This design was run with a modified .lib file in place of the original IHP SG13G2 PDK's. Gate delays, capacitances and power were changed (see the excerpt below), so these are not the results of the original IHP SG13G2. The PDK's .lef, .gds and wire RC files are unchanged.

===== src/rtl/idli_pkg.sv =====
// idli_pkg: shared types and constants for the idli core.
package idli_pkg;
  typedef logic [3:0] sqi_data_t;
  typedef enum logic [2:0] {IDLE, CAPT, CMD, ADDR, DUMMY, RDATA, WDATA} sqi_state_t;
  localparam logic [7:0] SQI_CMD_READ  = 8'h03;
  localparam logic [7:0] SQI_CMD_WRITE = 8'h02;
endpackage


===== src/rtl/idli_sqi_addr_m.sv =====
// idli_sqi_addr_m: 16-bit address register, shifts in low nibble first, out high nibble first.
module idli_sqi_addr_m import idli_pkg::*; (
  input  logic      clk,
  input  logic      rst,
  input  logic      capture,
  input  logic      shift,
  input  sqi_data_t nib_i,
  output sqi_data_t nib_o
);
  logic [15:0] addr_q, addr_d;
  always_comb addr_d = capture ? {nib_i, addr_q[15:4]} : shift ? {addr_q[11:0], 4'h0} : addr_q;
  always_ff @(posedge clk) begin
    if (rst) addr_q <= '0;
    else addr_q <= addr_d;
  end
  assign nib_o = addr_q[15:12];
endmodule


===== src/rtl/idli_sqi_m.sv =====
// idli_sqi_m: SQI controller for a quad-SPI serial SRAM in sequential mode.
// Outputs are registered from the next-state view, so each output reflects the state it is shown in.
module idli_sqi_m import idli_pkg::*; #(
  parameter int DUMMY_CYCLES = 2
) (
  input  logic      i_sqi_gck,
  input  logic      i_sqi_rst,
  input  logic      i_sqi_req,
  input  logic      i_sqi_wr,
  input  sqi_data_t i_sqi_addr,
  input  logic      i_sqi_stop,
  input  sqi_data_t i_sqi_wr_data,
  output logic      o_sqi_wr_rdy,
  output sqi_data_t o_sqi_rd_data,
  output logic      o_sqi_rd_vld,
  output logic      o_sqi_busy,
  output logic      o_sqi_cs_n,
  output logic      o_sqi_sck_en,
  output sqi_data_t o_sqi_sio_o,
  output logic      o_sqi_sio_oe,
  input  sqi_data_t i_sqi_sio_i
);
  sqi_state_t state_q, state_d;
  logic [3:0] phase_q, phase_d;
  logic       wr_q, wr_d, last_q, last_d, fin, on_bus;
  logic       wr_rdy_q, wr_rdy_d, rd_vld_q, rd_vld_d, busy_q, busy_d;
  logic       cs_n_q, cs_n_d, sck_en_q, sck_en_d, oe_q, oe_d;
  sqi_data_t  rd_data_q, rd_data_d, sio_o_q, sio_o_d, addr_nib;
  logic [7:0] cmd;

  idli_sqi_addr_m u_addr (
    .clk     (i_sqi_gck),
    .rst     (i_sqi_rst),
    .capture ((state_q == IDLE && i_sqi_req) || state_q == CAPT),
    .shift   (state_d == ADDR),
    .nib_i   (i_sqi_addr),
    .nib_o   (addr_nib)
  );

  always_comb begin
    state_d = state_q;
    fin = wr_rdy_q && i_sqi_stop;
    case (state_q)
      IDLE:    if (i_sqi_req) state_d = CAPT;
      CAPT:    if (phase_q == 4'd2) state_d = CMD;
      CMD:     if (phase_q == 4'd1) state_d = ADDR;
      ADDR:    if (phase_q == 4'd3) state_d = wr_q ? WDATA : (DUMMY_CYCLES == 0 ? RDATA : DUMMY);
      DUMMY:   if (phase_q == 4'(DUMMY_CYCLES - 1)) state_d = RDATA;
      RDATA:   if (i_sqi_stop) state_d = IDLE;
      WDATA:   if (last_q) state_d = IDLE;
      default: state_d = IDLE;
    endcase
    phase_d = state_d == state_q ? phase_q + 4'd1 : 4'd0;
    wr_d = (state_q == IDLE && i_sqi_req) ? i_sqi_wr : wr_q;
    cmd = wr_q ? SQI_CMD_WRITE : SQI_CMD_READ;
    on_bus = state_d inside {CMD, ADDR, DUMMY, RDATA, WDATA};
    cs_n_d = !on_bus;
    sck_en_d = on_bus;
    oe_d = state_d inside {CMD, ADDR, WDATA};
    busy_d = state_d != IDLE;
    last_d = fin;
    wr_rdy_d = !fin && ((state_d == ADDR && phase_d == 4'd3 && wr_q) || state_d == WDATA);
    sio_o_d = state_d == CMD ? (phase_d == 4'd0 ? cmd[7:4] : cmd[3:0]) :
              state_d == ADDR ? addr_nib :
              state_d == WDATA ? (wr_rdy_q ? i_sqi_wr_data : sio_o_q) : 4'h0;
    rd_vld_d = state_q == RDATA;
    rd_data_d = state_q == RDATA ? i_sqi_sio_i : rd_data_q;
  end

  always_ff @(posedge i_sqi_gck) begin
    if (i_sqi_rst) begin
      state_q   <= IDLE;
      phase_q   <= '0;
      wr_q      <= 1'b0;
      last_q    <= 1'b0;
      wr_rdy_q  <= 1'b0;
      rd_vld_q  <= 1'b0;
      busy_q    <= 1'b0;
      cs_n_q    <= 1'b1;
      sck_en_q  <= 1'b0;
      oe_q      <= 1'b0;
      sio_o_q   <= '0;
      rd_data_q <= '0;
    end else begin
      state_q   <= state_d;
      phase_q   <= phase_d;
      wr_q      <= wr_d;
      last_q    <= last_d;
      wr_rdy_q  <= wr_rdy_d;
      rd_vld_q  <= rd_vld_d;
      busy_q    <= busy_d;
      cs_n_q    <= cs_n_d;
      sck_en_q  <= sck_en_d;
      oe_q      <= oe_d;
      sio_o_q   <= sio_o_d;
      rd_data_q <= rd_data_d;
    end
  end

  assign o_sqi_wr_rdy  = wr_rdy_q;
  assign o_sqi_rd_data = rd_data_q;
  assign o_sqi_rd_vld  = rd_vld_q;
  assign o_sqi_busy    = busy_q;
  assign o_sqi_cs_n    = cs_n_q;
  assign o_sqi_sck_en  = sck_en_q;
  assign o_sqi_sio_o   = sio_o_q;
  assign o_sqi_sio_oe  = oe_q;
endmodule


===== config.mk =====
export PLATFORM = ihp-sg13g2
export DESIGN_NAME = idli_sqi_m
export DESIGN_NICKNAME = d
export VERILOG_FILES = /design/src/rtl/idli_pkg.sv /design/src/rtl/idli_sqi_addr_m.sv /design/src/rtl/idli_sqi_m.sv
export SDC_FILE = /design/constraint.sdc
export NUM_CORES = 1
export LEC_CHECK = 0
export CAP_MARGIN = 10
export CORE_ASPECT_RATIO = 0.9
export CORE_MARGIN = 24
export CORE_UTILIZATION = 44
export DETAILED_ROUTE_END_ITERATION = 10
export DONT_BUFFER_PORTS = 1
export GPL_TIMING_DRIVEN = 1
export LIB_FILES = /design/modified/sg13g2_stdcell_typ_1p20V_25C.lib
export PLACE_DENSITY = 0.7
export SLEW_MARGIN = 20
export SYNTH_ARGS = -nofsm -noshare
export SYNTH_HDL_FRONTEND = slang
export SYNTH_SLANG_ARGS = --single-unit
export TNS_END_PERCENT = 50

===== constraint.sdc =====
create_clock -name i_sqi_gck -period 2.25 [get_ports i_sqi_gck]
set_clock_uncertainty 0.15 [all_clocks]
set_input_delay 0.5625 -clock i_sqi_gck [delete_from_list [all_inputs] [get_ports i_sqi_gck]]
set_output_delay 0.5625 -clock i_sqi_gck [all_outputs]
set_load 0.005 [all_outputs]

===== ihp-sg13g2_excerpts/config.mk =====
# From ihp-sg13g2/config.mk (excerpt)
# The design's config.mk overrides what is set with ?=.
export DONT_USE_CELLS += \
sg13g2_lgcp_1 \
sg13g2_sighold \
sg13g2_slgcp_1 \
sg13g2_dfrbp_2
export MIN_ROUTING_LAYER    ?= Metal2
export MAX_ROUTING_LAYER    ?= Metal5

===== ihp-sg13g2_excerpts/tech.lef =====
# From ihp-sg13g2/lef/sg13g2_tech.lef (excerpt)
LAYER Metal1
  TYPE ROUTING ;
  DIRECTION HORIZONTAL ;
  PITCH 0.42 ;
  WIDTH 0.16 ;
END Metal1
LAYER Metal2
  TYPE ROUTING ;
  DIRECTION VERTICAL ;
  PITCH 0.48 ;
  WIDTH 0.20 ;
END Metal2
LAYER Metal3
  TYPE ROUTING ;
  DIRECTION HORIZONTAL ;
  PITCH 0.42 ;
  WIDTH 0.20 ;
END Metal3
LAYER Metal4
  TYPE ROUTING ;
  DIRECTION VERTICAL ;
  PITCH 0.48 ;
  WIDTH 0.20 ;
END Metal4
LAYER Metal5
  TYPE ROUTING ;
  DIRECTION HORIZONTAL ;
  PITCH 0.42 ;
  WIDTH 0.20 ;
END Metal5
# From ihp-sg13g2/lef/sg13g2_stdcell.lef (excerpt)
SITE CoreSite
  CLASS CORE ;
  SIZE 0.48 BY 3.78 ;
END CoreSite

===== ihp-sg13g2_excerpts/setRC.tcl =====
# From ihp-sg13g2/setRC.tcl (excerpt)
# Resistance in kohm and capacitance in pF, per um of wire. Final timing uses extracted values instead.
set_layer_rc -layer Metal2 -resistance 2.53519E-03 -capacitance 1.69121E-04
set_layer_rc -layer Metal3 -resistance 1.54329E-03 -capacitance 1.82832E-04
set_layer_rc -layer Metal4 -resistance 6.31424E-04 -capacitance 1.66454E-04
set_layer_rc -layer Metal5 -resistance 6.84051E-04 -capacitance 8.57431E-05
set_wire_rc -signal -resistance 2.07259E-03 -capacitance 1.73072E-04
set_wire_rc -clock -resistance 2.48603E-03 -capacitance 1.44812E-04

===== ihp-sg13g2_excerpts/modified/cells.lib =====
/* modified .lib: these are not the original PDK's values */
/* Excerpt of the modified library that the flow read. It holds, for a selection of cell families,
   the type with the most instances after synthesis of the first run. Some cells of the worst setup
   path after layout of the first run are included. Some of that path's arcs have their delay table,
   with only the index points near the path's slews and loads. Where several tables fit an arc's
   edges, the slowest sets its delay; tables that set no delay on this path are left out. Further
   tables are examples, with their first few index points only. Other cells, attributes and tables
   are omitted. */
/* /design/modified/sg13g2_stdcell_typ_1p20V_25C.lib (modified) */
library (sg13g2_stdcell_typ_1p20V_25C) {
  delay_model : table_lookup;
  capacitive_load_unit (1,pf);
  leakage_power_unit : "1pW";
  time_unit : "1ns";
  voltage_unit : "1V";
  input_threshold_pct_fall : 50;
  input_threshold_pct_rise : 50;
  nom_voltage : 1.2;
  output_threshold_pct_fall : 50;
  output_threshold_pct_rise : 50;
  slew_lower_threshold_pct_fall : 20;
  slew_lower_threshold_pct_rise : 20;
  slew_upper_threshold_pct_fall : 80;
  slew_upper_threshold_pct_rise : 80;
  power_lut_template (POWER_7x7ds1) {
    variable_1 : input_transition_time;
    variable_2 : total_output_net_capacitance;
  }
  lu_table_template (TIMING_DELAY_7x7ds1) {
    variable_1 : input_net_transition;
    variable_2 : total_output_net_capacitance;
  }
  power_lut_template (passive_POWER_7x1ds1) {
    variable_1 : input_transition_time;
  }
  cell (sg13g2_a21oi_1) {
    area : 9.072;
    cell_leakage_power : 224.375;
    pin (Y) {
      direction : "output";
      function : "!((A1*A2)+B1)";
      max_capacitance : 0.3;
    }
    pin (A1) {
      direction : "input";
      capacitance : 0.00226044;
    }
    pin (A2) {
      direction : "input";
      capacitance : 0.00228712;
    }
    pin (B1) {
      direction : "input";
      capacitance : 0.00215872;
    }
  }
  cell (sg13g2_a221oi_1) {
    area : 14.5152;
    pin (Y) {
      direction : "output";
      function : "!((A1*A2)+(B1*B2)+C1)";
      max_capacitance : 0.3;
      timing () {
        related_pin : "B2";
        timing_sense : negative_unate;
        timing_type : combinational;
        when : "(A1 * !A2 * B1 * !C1)";
        cell_rise (TIMING_DELAY_7x7ds1) {
          index_1 ("0.0186, 0.0966, 0.174");
          index_2 ("0.001, 0.0234, 0.039");
          values ( \
            "0.13739, 0.392832, 0.568516", \
            "0.174422, 0.432115, 0.608225", \
            "0.201586, 0.466356, 0.64268" \
          );
        }
      }
    }
    pin (A1) {
      direction : "input";
      capacitance : 0.00222491;
    }
    pin (A2) {
      direction : "input";
      capacitance : 0.00225185;
    }
    pin (B1) {
      direction : "input";
      capacitance : 0.0021934;
    }
    pin (B2) {
      direction : "input";
      capacitance : 0.00226544;
    }
    pin (C1) {
      direction : "input";
      capacitance : 0.00214193;
    }
  }
  cell (sg13g2_and2_1) {
    area : 9.072;
    cell_leakage_power : 238.065;
    pin (X) {
      direction : "output";
      function : "(A*B)";
      max_capacitance : 0.3;
      timing () {
        related_pin : "B";
        timing_sense : positive_unate;
        timing_type : combinational;
        cell_rise (TIMING_DELAY_7x7ds1) {
          index_1 ("0.174, 0.3294, 0.6408");
          index_2 ("0.0234, 0.039");
          values ( \
            "0.327336, 0.401194", \
            "0.382984, 0.456711", \
            "0.466416, 0.539353" \
          );
        }
      }
    }
    pin (A) {
      direction : "input";
      capacitance : 0.0020849;
    }
    pin (B) {
      direction : "input";
      capacitance : 0.00207962;
    }
  }
  cell (sg13g2_buf_2) {
    area : 9.072;
    cell_leakage_power : 386.691;
    pin (X) {
      direction : "output";
      function : "A";
      max_capacitance : 0.6;
      timing () {
        related_pin : "A";
        timing_sense : positive_unate;
        timing_type : combinational;
        cell_rise (TIMING_DELAY_7x7ds1) {
          index_1 ("0.0186, 0.0966, 0.174");
          index_2 ("0.001, 0.0468, 0.078");
          values ( \
            "0.081299, 0.182993, 0.246452", \
            "0.135587, 0.238848, 0.302238", \
            "0.170713, 0.276122, 0.339609" \
          );
        }
      }
    }
    pin (A) {
      direction : "input";
      capacitance : 0.00206922;
    }
  }
  cell (sg13g2_dfrbpq_1) {
    area : 48.9888;
    cell_leakage_power : 888.298;
    pin (Q) {
      direction : "output";
      function : "IQ";
      max_capacitance : 0.3;
      timing () {
        related_pin : "CLK";
        timing_sense : non_unate;
        timing_type : rising_edge;
        cell_rise (TIMING_DELAY_7x7ds1) {
          index_1 ("0.0186, 0.0966");
          index_2 ("0.0234, 0.039, 0.0648");
          values ( \
            "0.307963, 0.368172, 0.468071", \
            "0.360986, 0.421356, 0.520758" \
          );
        }
      }
    }
    pin (CLK) {
      direction : "input";
      capacitance : 0.00218805;
      internal_power () {
        rise_power (passive_POWER_7x1ds1) {
          index_1 ("0.0186, 0.0966, 0.174");
          values ( \
            "0.0104945, 0.0101275, 0.0101526" \
          );
        }
      }
    }
    pin (D) {
      direction : "input";
      capacitance : 0.0011215;
    }
    pin (RESET_B) {
      direction : "input";
      capacitance : 0.00401846;
    }
    ff (IQ,IQN) {
      clear : "RESET_B'";
      clocked_on : "CLK";
      next_state : "D";
    }
  }
  cell (sg13g2_inv_1) {
    area : 5.4432;
    cell_leakage_power : 120.336;
    pin (Y) {
      direction : "output";
      function : "!(A)";
      max_capacitance : 0.3;
      timing () {
        related_pin : "A";
        timing_sense : negative_unate;
        timing_type : combinational;
        cell_rise (TIMING_DELAY_7x7ds1) {
          index_1 ("0.0186, 0.0966, 0.174");
          index_2 ("0.001, 0.0234, 0.039");
          values ( \
            "0.0257059, 0.106121, 0.160171", \
            "0.0497917, 0.159224, 0.215427", \
            "0.0618241, 0.201288, 0.264046" \
          );
        }
      }
    }
    pin (A) {
      direction : "input";
      capacitance : 0.00197854;
    }
  }
  cell (sg13g2_mux2_1) {
    area : 18.144;
    cell_leakage_power : 307.924;
    pin (X) {
      direction : "output";
      function : "(!S*A0)+(S*A1)";
      max_capacitance : 0.3;
      timing () {
        related_pin : "A0";
        timing_sense : positive_unate;
        timing_type : combinational;
        cell_rise (TIMING_DELAY_7x7ds1) {
          index_1 ("0.0186, 0.0966, 0.174");
          index_2 ("0.001, 0.0234, 0.039");
          values ( \
            "0.103424, 0.195873, 0.253983", \
            "0.149915, 0.242799, 0.301036", \
            "0.181552, 0.275605, 0.334029" \
          );
        }
      }
      internal_power () {
        related_pin : "S";
        rise_power (POWER_7x7ds1) {
          index_1 ("0.0186, 0.0966, 0.174");
          index_2 ("0.001, 0.0234");
          values ( \
            "0.0087137, 0.00907908", \
            "0.00862601, 0.00897286", \
            "0.00859606, 0.00887494" \
          );
        }
      }
    }
    pin (A0) {
      direction : "input";
      capacitance : 0.00239127;
    }
    pin (A1) {
      direction : "input";
      capacitance : 0.00248076;
    }
    pin (S) {
      direction : "input";
      capacitance : 0.00434327;
    }
  }
  cell (sg13g2_nand3_1) {
    area : 9.072;
    cell_leakage_power : 203.141;
    pin (Y) {
      direction : "output";
      function : "!(A*B*C)";
      max_capacitance : 0.3;
      timing () {
        related_pin : "C";
        timing_sense : negative_unate;
        timing_type : combinational;
        cell_fall (TIMING_DELAY_7x7ds1) {
          index_1 ("0.0966, 0.174, 0.3294");
          index_2 ("0.001, 0.0234");
          values ( \
            "0.110248, 0.297605", \
            "0.132852, 0.332743", \
            "0.163921, 0.392921" \
          );
        }
      }
    }
    pin (A) {
      direction : "input";
      capacitance : 0.00236141;
    }
    pin (B) {
      direction : "input";
      capacitance : 0.00246778;
    }
    pin (C) {
      direction : "input";
      capacitance : 0.00244292;
    }
  }
  cell (sg13g2_nor2b_1) {
    area : 9.072;
    cell_leakage_power : 204.505;
    pin (Y) {
      direction : "output";
      function : "!(A+!B_N)";
      max_capacitance : 0.3;
      timing () {
        related_pin : "A";
        timing_sense : negative_unate;
        timing_type : combinational;
        cell_rise (TIMING_DELAY_7x7ds1) {
          index_1 ("0.0186, 0.0966");
          index_2 ("0.001, 0.0234, 0.039");
          values ( \
            "0.0476847, 0.226919, 0.348646", \
            "0.078643, 0.274536, 0.396418" \
          );
        }
      }
      internal_power () {
        related_pin : "B_N";
        rise_power (POWER_7x7ds1) {
          index_1 ("0.0186, 0.0966");
          index_2 ("0.001, 0.0234, 0.039");
          values ( \
            "0.00366731, 0.00380789, 0.00379785", \
            "0.00358357, 0.00376351, 0.00384225" \
          );
        }
      }
    }
    pin (A) {
      direction : "input";
      capacitance : 0.00222184;
    }
    pin (B_N) {
      direction : "input";
      capacitance : 0.00172211;
    }
  }
  cell (sg13g2_o21ai_1) {
    area : 9.072;
    cell_leakage_power : 162.099;
    pin (Y) {
      direction : "output";
      function : "!((A1+A2)*B1)";
      max_capacitance : 0.3;
      timing () {
        related_pin : "A1";
        timing_sense : negative_unate;
        timing_type : combinational;
        cell_rise (TIMING_DELAY_7x7ds1) {
          index_1 ("0.0186, 0.0966");
          index_2 ("0.001, 0.0234");
          values ( \
            "0.112962, 0.37793", \
            "0.161139, 0.432694" \
          );
        }
      }
    }
    pin (A1) {
      direction : "input";
      capacitance : 0.00236009;
    }
    pin (A2) {
      direction : "input";
      capacitance : 0.00233842;
    }
    pin (B1) {
      direction : "input";
      capacitance : 0.00224674;
    }
  }
  cell (sg13g2_or2_1) {
    area : 9.072;
    cell_leakage_power : 160.853;
    pin (X) {
      direction : "output";
      function : "(A+B)";
      max_capacitance : 0.3;
      timing () {
        related_pin : "A";
        timing_sense : positive_unate;
        timing_type : combinational;
        cell_rise (TIMING_DELAY_7x7ds1) {
          index_1 ("0.0186, 0.0966, 0.174");
          index_2 ("0.001, 0.0234");
          values ( \
            "0.0614397, 0.133352", \
            "0.101948, 0.174431", \
            "0.128072, 0.201502" \
          );
        }
      }
    }
    pin (A) {
      direction : "input";
      capacitance : 0.00187625;
    }
    pin (B) {
      direction : "input";
      capacitance : 0.00174581;
    }
  }
  cell (sg13g2_tiehi) {
    area : 7.2576;
    cell_leakage_power : 145.165;
    pin (L_HI) {
      direction : "output";
      function : "1";
    }
  }
  cell (sg13g2_xnor2_1) {
    area : 14.5152;
    cell_leakage_power : 317.47;
    pin (Y) {
      direction : "output";
      function : "!(A^B)";
      max_capacitance : 0.3;
      timing () {
        related_pin : "B";
        timing_sense : positive_unate;
        timing_type : combinational;
        when : "A";
        cell_rise (TIMING_DELAY_7x7ds1) {
          index_1 ("0.0966, 0.174, 0.3294");
          index_2 ("0.001, 0.0234");
          values ( \
            "0.13344, 0.22432", \
            "0.161833, 0.253902", \
            "0.201938, 0.297328" \
          );
        }
      }
    }
    pin (A) {
      direction : "input";
      capacitance : 0.00494718;
    }
    pin (B) {
      direction : "input";
      capacitance : 0.00447771;
    }
  }
}

# results with the modified .lib
# == Word level (Yosys, flattened, before mapping) ==
# Index checks and enable logic that the tools add are counted.
# op_classes
addsub,1
n_eq_ne,17
muxes,18
reduce_logical,15
# ops
operator,n
16-bit 2-to-1 mux,2
3-bit 2-to-1 mux,7
3-bit case mux with 7 select lines,1
4-bit 2-to-1 mux,5
3-bit equality test (second input constant),6
3-bit by 2-bit equality test with 1-bit output (second input constant),4
4-bit by 2-bit equality test with 1-bit output (second input constant),3
3-bit nonzero test,2
1-bit logical AND,5
5-bit nonzero test,1
4-bit by 1-bit adder with 4-bit output (second input constant),1
4-bit by 1-bit equality test with 1-bit output (second input constant),1
4-bit zero test,1
2-bit 2-to-1 mux,2
4-bit != test (second input constant),1
3-bit by 1-bit equality test with 1-bit output (second input constant),1
3-bit equality test,1
3-bit zero test,1
1-bit zero test,2
1-bit logical OR,2
2-bit nonzero test,1
1-bit 2-to-1 mux,1
# word_totals
ff_bits,39
word_cells,64

# == Depth between registers and ports, before layout ==
# Gate-level depths: netlist of the first run.
# depth
depth_word,10
ltp_mapped,9
mapped_depth_nobuf,6

# == Cells and area by module ==
# A second synthesis of the first run with hierarchy kept.
# hier_totals
cells_unflattened,222
area_unflattened_um2,3811.9
# modules_own_cells
mod,instances,cells_each,area_each_um2,seq_area_each_um2
idli_sqi_m,1,133,2211.8,1077.8
idli_sqi_addr_m,1,89,1600.1,783.8

# == Least setup slack after synthesis of the first run ==
# OpenSTA, ideal clock, no wires.
# synth_timing
path_kind,in2reg
start,in i_sqi_req
end,reg u_addr.addr_q[12]
setup_time_ns,0.184
arrival_ns,1.579
required_time_ns,1.916
setup_slack_ns,0.336
stages,8
n_path_buf,2
cell_sequence,or2_1 and2_1 buf_2 a21oi_1 a21oi_2 buf_8 nor2b_1 nor3_2
# synth_between
elab_chain_len,4
# synth_lines
element,line_no,source
from (decl),idli_sqi_m.sv:8,"input logic i_sqi_req,"
3-bit 2-to-1 mux,idli_sqi_m.sv:44,IDLE: if (i_sqi_req) state_d = CAPT;
3-bit case mux with 7 select lines,idli_sqi_m.sv:43,case (state_q)
3-bit by 2-bit equality test with 1-bit output,idli_sqi_m.sv:35,".shift (state_d == ADDR),"
2-bit nonzero test (no source line),n/a,
to (signal assigned),idli_sqi_addr_m.sv:14,else addr_q <= addr_d;
to (decl),idli_sqi_addr_m.sv:10,"logic [15:0] addr_q, addr_d;"
# Several ways; a longest one is shown, not always the timed one.
# A chain may end at the register's enable or synchronous reset.

# == Worst setup path in the final report of the first run ==
# layout_timing
start,reg state_q[1]
end,reg sio_o_q[0] (netlist: o_sqi_sio_o[0])
# layout_between
elab_chain_len,7
# layout_lines
element,line_no,source
from (decl),idli_sqi_m.sv:23,"sqi_state_t state_q, state_d;"
from (signal assigned),idli_sqi_m.sv:85,state_q <= state_d;
3-bit equality test (tied with other cells),idli_sqi_m.sv:43,
3-bit case mux with 7 select lines,idli_sqi_m.sv:43,
3-bit equality test,idli_sqi_m.sv:53,phase_d = state_d == state_q ? phase_q + 4'd1 : 4'd0;
4-bit 2-to-1 mux,idli_sqi_m.sv:53,
4-bit zero test,idli_sqi_m.sv:63,sio_o_d = state_d == CMD ? (phase_d == 4'd0 ? cmd[7:4] : cmd[3:0]) :
2-bit 2-to-1 mux,idli_sqi_m.sv:63,
4-bit 2-to-1 mux,idli_sqi_m.sv:63,
to (signal assigned),idli_sqi_m.sv:95,sio_o_q <= sio_o_d;
to (decl),idli_sqi_m.sv:28,"sqi_data_t rd_data_q, rd_data_d, sio_o_q, sio_o_d, addr_nib;"
# Several ways; a longest one is shown, not always the timed one.

# == Cells and area after synthesis of the first run, for the excerpt's cell types ==
# synth_cell_usage
cell,n,area_um2
dfrbpq_1,38,1861.6
nor2b_1,24,217.7
mux2_1,19,344.7
o21ai_1,15,136.1
nand3_1,8,72.6
a21oi_1,5,45.4
or2_1,5,45.4
inv_1,5,27.2
buf_2,4,36.3
a221oi_1,2,29.0
xnor2_1,2,29.0
and2_1,2,18.1
tiehi,1,7.3
types not in the excerpt (21),85,936.2
total,215,3806.6

# == Worst setup path after layout of the first run, arc by arc ==
# Loads are pin plus wire capacitance. Wire resistance can move a delay away from a plain table lookup.
# layout_path_start
path_kind,reg2reg
launch_clock_arrival_ns,0.3258
# layout_path_arcs
cell,pins,edges,input_wire_delay_ns,input_transition_ns,load_pF,arc_delay_ns,t_out_ns
dfrbpq_1,CLK -> Q,rise -> rise,0.0000,0.0567,0.0325,0.3685,0.6944
xnor2_1,B -> Y,rise -> rise,0.0010,0.1908,0.0032,0.1755,0.8708
nand3_1,C -> Y,rise -> fall,0.0000,0.1126,0.0044,0.1438,1.0146
a221oi_1,B2 -> Y,fall -> rise,0.0000,0.0939,0.0145,0.3286,1.3432
and2_1,B -> X,rise -> rise,0.0001,0.3189,0.0307,0.4134,1.7567
nand2_2,B -> Y,rise -> fall,0.0002,0.2256,0.0078,0.1297,1.8866
o21ai_1,A1 -> Y,fall -> rise,0.0001,0.0765,0.0026,0.1684,2.0551
# layout_capture
arrival_ns,2.0551
required_time_ns,2.2266
setup_slack_ns,0.1714

# results with the modified .lib
==> qor.txt, run 1 <==
Tmin final = 2080 ps
sequential area share after synthesis = 48.9%
final hold viol count = 0
hold_ws = 158 ps
residual DRC count = 0
final net count = 283
final number of max-transition violations = 0
Least-Margin Pin Slew = 396 ps
DP HPWL = 4660 um
DR pass1 iterations = 4
# setup viols final = 0
footprint of the multi-input gates = 1730 um^2
status = completed
worst vdd ir = 2.55 mV
Startpoint Class = register
CORE AREA = 8140 um^2
via/cell ratio = 5.72
port bufs = 0
gpl congestion = 0.514
n_taps = 0
#FFs+latches synth = 38
# IOs = 31
total track usage = 4.56%
Post-Synthesis Cell Area = 3810 um^2
CTS sink cnt = 38
ratio of cells with drive above 1 in the final layout = 11.3%
Primary FF master, synth = dfrbpq_1
critical path endpoint category = register
worst-skew pair later-pin latency = 330 ps
placed insts = 252
initial antenna violation count = 0
Initial DRC Count = 90
pwr dens = 348 nW/um^2
# diodes = 0
Netlist cell types = 34
cell with the most instances after synthesis = dfrbpq_1
syn_area_per_cell = 17.7 um^2
most frequent cells after synthesis = dfrbpq_1, nor2b_1, nor2_1, mux2_1, o21ai_1
P_leak = 0.620 uW
die area = 19900 um^2
final core utilization = 51.0%
final period utilization = 92.4%
top post-synthesis cells by area = dfrbpq_1, mux2_1, nor2b_1
number of fillers in the final layout = 480
synth warn = 1
Slew HR = 84.2%
Area Overhead vs Synth = 9.20%
first-pass GRT wire length = 9820 um
Die Ht = 136 um
TritonCTS clock tree = done
total CTS buffers = 9
Total Wirelength = 6050 um
max-fanout violation count = 0
Starting Density = 46.7%
Placement Rows = 22
Yosys top cell area share = 48.9%
total gr overflow = 0
die width = 146 um
register area = 1870 um^2
max-cap violations = 0
Yosys top cell by area = dfrbpq_1
clock root cell = buf_4
CP Class = reg2reg
Max Fclk = 481 MHz
number of global-route vias before repair = 1535
post-route ant nets = 0
Post-Synthesis Cells = 215
Worst Hold Class = in2reg
vias = 1522
Non-Filler Instances = 266
clk buf depth = 2
CP max FO = 7
Wirelength per Cell = 22.7 um
largest net degree at the start of global routing = 34
htree depth = 3
CP required = 2230 ps
Crit path arrival time = 2060 ps
clock-pin slew on the worst setup and hold paths = 60 ps
-- worst max-delay path, cell delays in order, from the launching register on --
cell and delay, ps:
dfrbpq_1 370, xnor2_1 180, nand3_1 140, a221oi_1 330, and2_1 410, nand2_2 130
o21ai_1 170
-- layer usage --
metal / wire length (um) / GRT usage, %
Metal5: 0 / 0
Metal2: 2980 / 11.0
Metal4: 74 / 0.0238
Metal3: 3000 / 7.63
-- state kept, by name, indices dropped and copies added (netlist names) --
signal and count:
o_sqi_busy 1, o_sqi_rd_data 4, o_sqi_cs_n 1, last_q 1, o_sqi_sck_en 1, o_sqi_wr_rdy 1
state_q 3, phase_q 4, o_sqi_sio_o 4, u_addr.addr_q 16, o_sqi_rd_vld 1, wr_q 1
-- power by group --
group          internal, uW  total, uW  switching, uW
Clock                   125        254            129
Combinational           106        207            101
Sequential              951        983           32.7
-- path summary, 6_finish.rpt --
check,startpoint,end,slack [ps],cells after the start
setup / recovery,state_q[1],o_sqi_sio_o[0],170,6
hold / removal,i_sqi_rst,u_addr.addr_q[13],160,1
setup reg to reg,state_q[1],o_sqi_sio_o[0],170,6
hold reg to reg,u_addr.addr_q[0],u_addr.addr_q[0],290,2
-- what timing repair did --
item / 4_1_cts / 5_1_grt
gates resized for setup: 0 / 3
hold buffers: 0 / 0
setup buffers: 0 / 3
endpoints found under the setup margin: 0 / 15
-- through the flow --
| stage | worst slack, ps | TNS, ps | cell area, um^2 | total power (uW) |
|---|---|---|---|---|
| 2_1_floorplan | 336 | 0 | 4080 | 1180 |
| 3_3_place_gp | 203 | 0 | 3980 | 1200 |
| 3_5_place_dp | 123 | 0 | 3980 | 1200 |
| 4_1_cts | 87.6 | 0 | 4130 | 1450 |
| 5_1_grt | -2.23 | -2.23 | 4160 | 1520 |
| 6_report | 171 | 0 | 4160 | 1440 |
-- cells in the final DEF, fill, tap and decap left out, types with 3 or more instances in the layout --
cell | synthesis | routed
buf_4 | 0 | 9
nand3_1 | 8 | 8
nand2b_1 | 7 | 7
o21ai_1 | 15 | 15
buf_2 | 4 | 3
or2_1 | 5 | 5
buf_1 | 4 | 14
inv_1 | 5 | 5
nand2_1 | 8 | 8
nor3_1 | 11 | 11
a21oi_1 | 5 | 5
dfrbpq_1 | 38 | 36
nand3b_1 | 7 | 7
nor2_1 | 20 | 20
nor2b_1 | 24 | 24
mux2_1 | 19 | 19
tiehi | 1 | 38
nor3_2 | 8 | 8
-- layout make-up --
type                    instances  share of cell area (%)
clock buffers                  11                    3.58
multi-input cells             159                    41.6
inverters                       5                   0.655
repair buffers                 15                    2.66
tie cells                      38                    6.63
flip-flops and latches         38                    44.9
-- kinds of logic (layout without fill, tap and decap cells) --
kind of cell,count (synthesis),count (layout),share of synthesized area (%)
flip-flops,38,38,48.9
multiplexers,20,20,9.58
XOR/XNOR,3,3,1.14
buffers and inverters,17,31,5.48
AND/OR/NAND/NOR,111,111,28.1
AO/OA/AOI/OAI,25,25,6.58
other,1,38,0.191
No activity file was read; power rests on OpenSTA's default activity.
==> inputs of run 2 (changes only) <==
- SYNTH_HIERARCHICAL: not set -> 1
# results with the modified .lib
==> run 2 against run 1 <==
  * Count of clock-buffer cells in the layout did not move
  * Total power fell by 7.1%
  * Area after synthesis rose by 0.14%
  * Global-route usage fell by 0.13 points
  * Worst setup slack got worse by 160 ps
  * Final cell count rose by 4.9%
  * Critical endpoint is now u_addr/addr_q[15]
  * Largest power group unchanged
==> qor.txt, run 2 <==
status = completed
CP required = 2270 ps (+40 ps)
Least-Margin Pin Slew = 287 ps (-109 ps)
Hold EP = last_q
most frequent cells in the layout = tiehi, dfrbpq_1, nor2_1, buf_1, o21ai_1
CP max FO = 8 (+1)
Metal4 Wirelength = 25 um (-66%)
placed insts = 266 (+5.6%)
CORE AREA = 8140 um^2 (unchanged)
Crit path arrival time = 2260 ps (+200 ps)
hold_ws = 138 ps (-19.3 ps)
clock root cell = buf_4
Primary FF master, synth = dfrbpq_1
Starting Density = 46.8% (+0.067 points)
final number of max-transition violations = 0 (unchanged)
most frequent cells after synthesis = dfrbpq_1, nor2_1, o21ai_1, nand2b_1, mux2_1
number of fillers in the final layout = 494 (+2.9%)
footprint of the multi-input gates = 1630 um^2 (-5.8%)
critical path endpoint category = register
residual DRC count = 0 (unchanged)
Total Wirelength = 6060 um (+0.18%)
P_leak = 0.612 uW (-1.3%)
Yosys top cell by area = dfrbpq_1
Post-Synthesis Cell Area = 3810 um^2 (+0.14%)
Area Overhead vs Synth = 10.9%
Design Power = 1340 uW (-7.1%)
largest net degree at the start of global routing = 30 (-12%)
Slew HR = 88.6% (+4.3 points)
port bufs = 0 (unchanged)
Hold Path Origin = i_sqi_rst
Metal2 Wirelength = 3280 um (+10%)
final core utilization = 51.9% (+0.85 points)
syn_area_per_cell = 17.2 um^2 (-3.0%)
max-fanout violation count = 0 (unchanged)
Placement Rows = 22 (unchanged)
Startpoint Class = register
register area = 1870 um^2 (unchanged)
largest family of logic cells by synthesized area = simple AND/OR/NAND/NOR gates
htree depth = 3 (unchanged)
clock-pin slew on the worst setup and hold paths = 60 ps (about the same)
clk buf depth = 2 (unchanged)
total CTS buffers = 9 (unchanged)
CP peak stage delay = 320 ps (-90 ps)
pwr dens = 317 nW/um^2 (-8.6%)
Yosys top cell area share = 48.8% (-0.068 points)
TNS Setup = 0 ps (unchanged)
die width = 146 um (about the same)
R2R cell count = 9 (+3)
xor and xnor area share after synthesis = 1.14% (-0.0016 points)
reg2reg setup slack = 7 ps (-160 ps)
simple-gate portion of the synthesized area = 22.6% (-5.5 points)
ratio of cells with drive above 1 in the final layout = 10.8% (-0.53 points)
mux contribution to synthesized area = 9.23% (-0.35 points)
vias = 1506 (-1.1%)
top post-synthesis cells by area = dfrbpq_1, mux2_1, o21ai_1
Die Ht = 136 um (about the same)
final net count = 296 (+4.6%)
worst vdd ir = 4.26 mV (+67%)
first-pass GRT wire length = 9610 um (-2.1%)
Worst Hold Class = in2reg
CP Class = reg2reg
total gr overflow = 0 (unchanged)
Critical R2R Launch = phase_q[0]
synth warn = 4 (+3)
worst path cell trace = and2_1 -> a21o_1 -> a221oi_1 -> o21ai_1 -> and2_2 -> buf_8 -> mux2_2 -> o21ai_1 -> nor2_1
cell with the most instances after synthesis = dfrbpq_1
post-synthesis compound-gate area fraction = 9.71% (+3.1 points)
final hold viol count = 0 (unchanged)
initial antenna violation count = 0 (unchanged)
RSZ-0062 raised after global routing = true
total track usage = 4.43% (-0.13 points)
CTS Hold Buffers Added = 0 (unchanged)
gpl congestion = 0.506 (-1.4%)
max-cap violations = 0 (unchanged)
n_taps = 0 (unchanged)
#FFs+latches synth = 38 (unchanged)
Hold Crit Depth = 1 (unchanged)
worst-skew pair later-pin latency = 340 ps (about the same)
# setup viols final = 0 (unchanged)
Wirelength per Cell = 21.7 um (-4.5%)
Max Fclk = 446 MHz (-7.3%)
Non-Filler Instances = 279 (+4.9%)
DP HPWL = 4630 um (-0.70%)
# diodes = 0 (unchanged)
Initial DRC Count = 116 (+29%)
CTS sink cnt = 38 (unchanged)
Post-Synthesis Cells = 222 (+3.3%)
r2r endpoint = u_addr/addr_q[15]
# IOs = 31 (unchanged)
die area = 19900 um^2 (about the same)
number of global-route vias before repair = 1564 (+1.9%)
DR pass1 iterations = 4 (unchanged)
Tmin final = 2240 ps (+165 ps)
sequential area share after synthesis = 48.8% (-0.068 points)
Netlist cell types = 35 (+2.9%)
Critical Path Slowest Stage Cell = dfrbpq_2
via/cell ratio = 5.40 (-5.7%)
DR WL Metal3 = 2760 um (-8.1%)
leading cell type in the layout, fill and taps excluded = tiehi
Top reg by flops = u_addr/addr_q
max FFs per register = 16 (unchanged)
TritonCTS clock tree = done
final period utilization = 99.7% (+7.3 points)
Worst path most repeated cell = o21ai_1
post-route ant nets = 0 (unchanged)
-- run 2: changes by cell type in the layout (fill, tap and decap cells not counted), moves of 7 or more --
cell,delta
nor3_2,-7
nand2b_1,+10
nor2b_1,-10
buf_1,+10
nor3_1,-8
o21ai_1,+8
-- run 2: power breakdown --
group | switching, uW | internal [uW]
Sequential | 21.4 | 914
Clock | 133 | 125
Combinational | 69.6 | 78.0
-- run 2: what timing repair did --
item	4_1_cts	5_1_grt
gates resized for setup	1	6
endpoints found under the hold margin	0	0
setup buffers	0	2
pin swaps	0	3
setup endpoints to repair	12	20
-- run 2: layer usage --
metal	share of wire, %	track usage, %
Metal2	54	10.7
Metal3	45	7.44
Metal5	0	0
Metal4	0.41	0
-- run 2: critical path, delay by kind of cell (launching register included) --
kind                   cells  cell delay, ps
AO/OA/AOI/OAI              4             650
buffers and inverters      1             160
multiplexers               1             230
flip-flops                 1             320
AND/OR/NAND/NOR            3             580
-- run 2: through the flow --
step / setup slack [ps] / area, um^2
final: 6.55 / 4230
after global routing: -145 / 4230
after CTS: 25.2 / 4160
after detailed placement: -45.6 / 4010
after global placement: -47.7 / 4010
after floorplan: -194 / 4080
-- run 2: final cells by class --
cell class | count | share of cell area (%)
repair buffers | 29 | 6.23
inverters | 8 | 1.03
tie cells | 38 | 6.53
clock buffers | 11 | 3.52
flip-flops and latches | 38 | 44.1
multi-input cells | 155 | 38.6
-- run 2: cell families after synthesis --
kind of cell	count (synthesis)
and+or+nand+nor	95
AOI/OAI and AO/OA	38
DFF	38
buffers and inverters	27
muxes	19
xor gates and xnor gates	3
other	2
-- run 2: worst max-delay path by stage --
stage	from	endpoint	slack (ps)	cells after the start
6_report	phase_q[0]	u_addr/addr_q[15]	7	9
5_1_grt	phase_q[0]	u_addr/addr_q[9]	-140	9
4_1_cts	state_q[2]	u_addr/addr_q[14]	30	9
3_5_place_dp	i_sqi_stop	u_addr/addr_q[14]	-50	9
3_3_place_gp	i_sqi_stop	u_addr/addr_q[14]	-50	9
2_1_floorplan	i_sqi_stop	u_addr/addr_q[10]	-190	10
==> inputs of run 3 (changes only) <==
- CORE_ASPECT_RATIO: 0.9 -> not set
- CORE_UTILIZATION: 44 -> 50
- PLACE_DENSITY: 0.7 -> 0.76
# results with the modified .lib
==> run 3 against run 2 <==
  * The run now ends with setup timing unresolved
  * Register-to-register slack lost 20 ps
  * Final cell count increased by 1.8%
  * First-iteration DRC count fell by 34%
  * Highest routed layer unchanged
  * Utilization increased by 7.2 points
  * Clock power hardly changed
  * Combinational power barely moved
  * Sequential power barely moved
  * Maximum frequency fell by 0.92%
==> qor.txt, run 3 (synthesized netlist as in run 2, its figures left out) <==
Area Overhead vs Synth = 11.9%
Slew HR = 87.5% (-1.0 points)
Top reg by flops = u_addr/addr_q
Max Fclk = 442 MHz (-0.92%)
clk buf depth = 2 (unchanged)
largest net degree at the start of global routing = 30 (unchanged)
hold_ws = 140 ps (+1.60 ps)
via/cell ratio = 5.46 (+1.2%)
Hold Path Origin = i_sqi_rst
worst vdd ir = 2.06 mV (-52%)
most frequent cells in the layout = tiehi, dfrbpq_1, buf_1
CORE AREA = 7220 um^2 (-11%)
Top delay family on crit path = compound AO/OA/AOI/OAI gates
gpl congestion = 0.460 (-9.1%)
Startpoint Class = register
Worst Hold Class = in2reg
Crit path buffers/inverters = 1 (unchanged)
final period utilization = 101% (+0.92 points)
reg2reg setup slack = -10 ps (-20 ps)
# IOs = 31 (unchanged)
CP required = 2280 ps (about the same)
leading cell type in the layout, fill and taps excluded = tiehi
Hold EP = wr_q
post-route ant nets = 0 (unchanged)
clock root cell = buf_4
CP max FO = 6 (-2)
port bufs = 0 (unchanged)
first-pass GRT wire length = 9760 um (+1.5%)
r2r endpoint = u_addr/addr_q[14]
CTS Hold Buffers Added = 0 (unchanged)
P_leak = 0.477 uW (-22%)
initial antenna violation count = 0 (unchanged)
critical path endpoint category = register
DR pass1 iterations = 4 (unchanged)
final hold viol count = 0 (unchanged)
Initial DRC Count = 76 (-34%)
failing checks = setup timing
Total Wirelength = 6110 um (+0.79%)
max-cap violations = 0 (unchanged)
status = finished, violations left
Critical R2R Launch = phase_q[0]
Starting Density = 52.8% (+5.9 points)
post-place setup slack = -173 ps (-128 ps)
htree depth = 3 (unchanged)
final net count = 301 (+1.7%)
clock-pin slew on the worst setup and hold paths = 60 ps (about the same)
worst path cell trace = and2_1 -> a21o_1 -> a221oi_1 -> o21ai_1 -> and2_2 -> buf_8 -> mux2_2 -> o21ai_1 -> nor2_1
n_taps = 0 (unchanged)
RSZ-0062 raised after global routing = true
max-fanout violation count = 0 (unchanged)
CP Launch Point = phase_q[0]
DP HPWL = 4580 um (-0.92%)
post-route setup slack = -14.2 ps (-20.8 ps)
residual DRC count = 0 (unchanged)
TritonCTS clock tree = done
# setup viols final = 2 (+2)
Die Ht = 135 um (-0.73%)
CP peak stage delay = 350 ps (+30 ps)
Placement Rows = 22 (unchanged)
Crit path arrival time = 2290 ps (+30 ps)
total CTS buffers = 9 (unchanged)
Least-Margin Pin Slew = 313 ps (+25.9 ps)
Wirelength per Cell = 21.5 um (-0.98%)
worst-skew pair later-pin latency = 340 ps (about the same)
Critical Path Slowest Stage Cell = and2_2
number of global-route vias before repair = 1580 (+1.0%)
Worst path most repeated cell = o21ai_1
R2R cell count = 9 (unchanged)
pwr dens = 315 nW/um^2 (-0.78%)
total track usage = 4.89% (+0.46 points)
max FFs per register = 16 (unchanged)
die area = 18300 um^2 (-8.1%)
final number of max-transition violations = 0 (unchanged)
total gr overflow = 0 (unchanged)
number of fillers in the final layout = 384 (-22%)
Tmin final = 2260 ps (+20.8 ps)
# diodes = 0 (unchanged)
ratio of cells with drive above 1 in the final layout = 11.6% (+0.87 points)
Hold Crit Depth = 1 (unchanged)
CTS sink cnt = 38 (unchanged)
die width = 135 um (-7.4%)
vias = 1552 (+3.1%)
CP Class = reg2reg
==> run 3: cell types whose count changed in the layout (fill, tap and decap cells not counted), sizes merged <==
cell / previous run / this run
buf: 40 / 45
==> run 3: timing repair <==
action,4_1_cts,5_1_grt
setup buffers,3,3
gates resized for setup,4,6
pin swaps,3,3
setup endpoints to repair,12,15
==> run 3: worst max path at each step <==
| stage | slack, ps | endpoint | cells after the start |
|---|---|---|---|
| after floorplan | -190 | u_addr/addr_q[10] | 10 |
| after detailed placement | -170 | u_addr/addr_q[6] | 9 |
| after global routing | -200 | u_addr/addr_q[9] | 9 |
| after CTS | -30 | u_addr/addr_q[6] | 9 |
| after global placement | -100 | u_addr/addr_q[6] | 9 |
| final | -10 | u_addr/addr_q[14] | 9 |
==> run 3: layer usage <==
| metal | GRT usage (%) | routed length [um] |
|---|---|---|
| Metal2 | 13.1 | 3530 |
| Metal3 | 7.11 | 2490 |
| Metal4 | 0.0256 | 90 |
| Metal5 | 0 | 0 |
==> run 3: final cells by class <==
class / count / area (um^2) / area share (%)
multi-input cells: 155 / 1630 / 38.2
flip-flops and latches: 38 / 1870 / 43.8
inverters: 8 / 43.5 / 1.02
tie cells: 38 / 276 / 6.46
repair buffers: 34 / 301 / 7.06
clock buffers: 11 / 149 / 3.49
==> run 3: worst reg2reg max path, stage by stage (launching register included) <==
cell and delay [ps]:
dfrbpq_2 300, and2_1 170, a21o_1 160, a221oi_1 90, o21ai_1 240, and2_2 350
buf_8 170, mux2_2 230, o21ai_1 170, nor2_1 70
==> run 3: where the power goes <==
part           total (uW)  switching, uW  internal, uW
Clock                 259            134           125
Sequential            935           20.0           915
Combinational         150           72.2          78.2
==> run 3: stage by stage <==
stage | total power (uW) | util, % | instance area, um^2 | instances | TNS (ps)
6_report | 1340 | 59.1 | 4270 | 284 | -27.4
4_1_cts | 1350 | 58.3 | 4210 | 281 | -75.2
3_5_place_dp | 1090 | 55.6 | 4020 | 267 | -1500
3_3_place_gp | 1090 | 55.6 | 4020 | 267 | -734
2_1_floorplan | 1070 | - | 4080 | 258 | -2040
5_1_grt | 1400 | 59.1 | 4270 | 284 | -1920
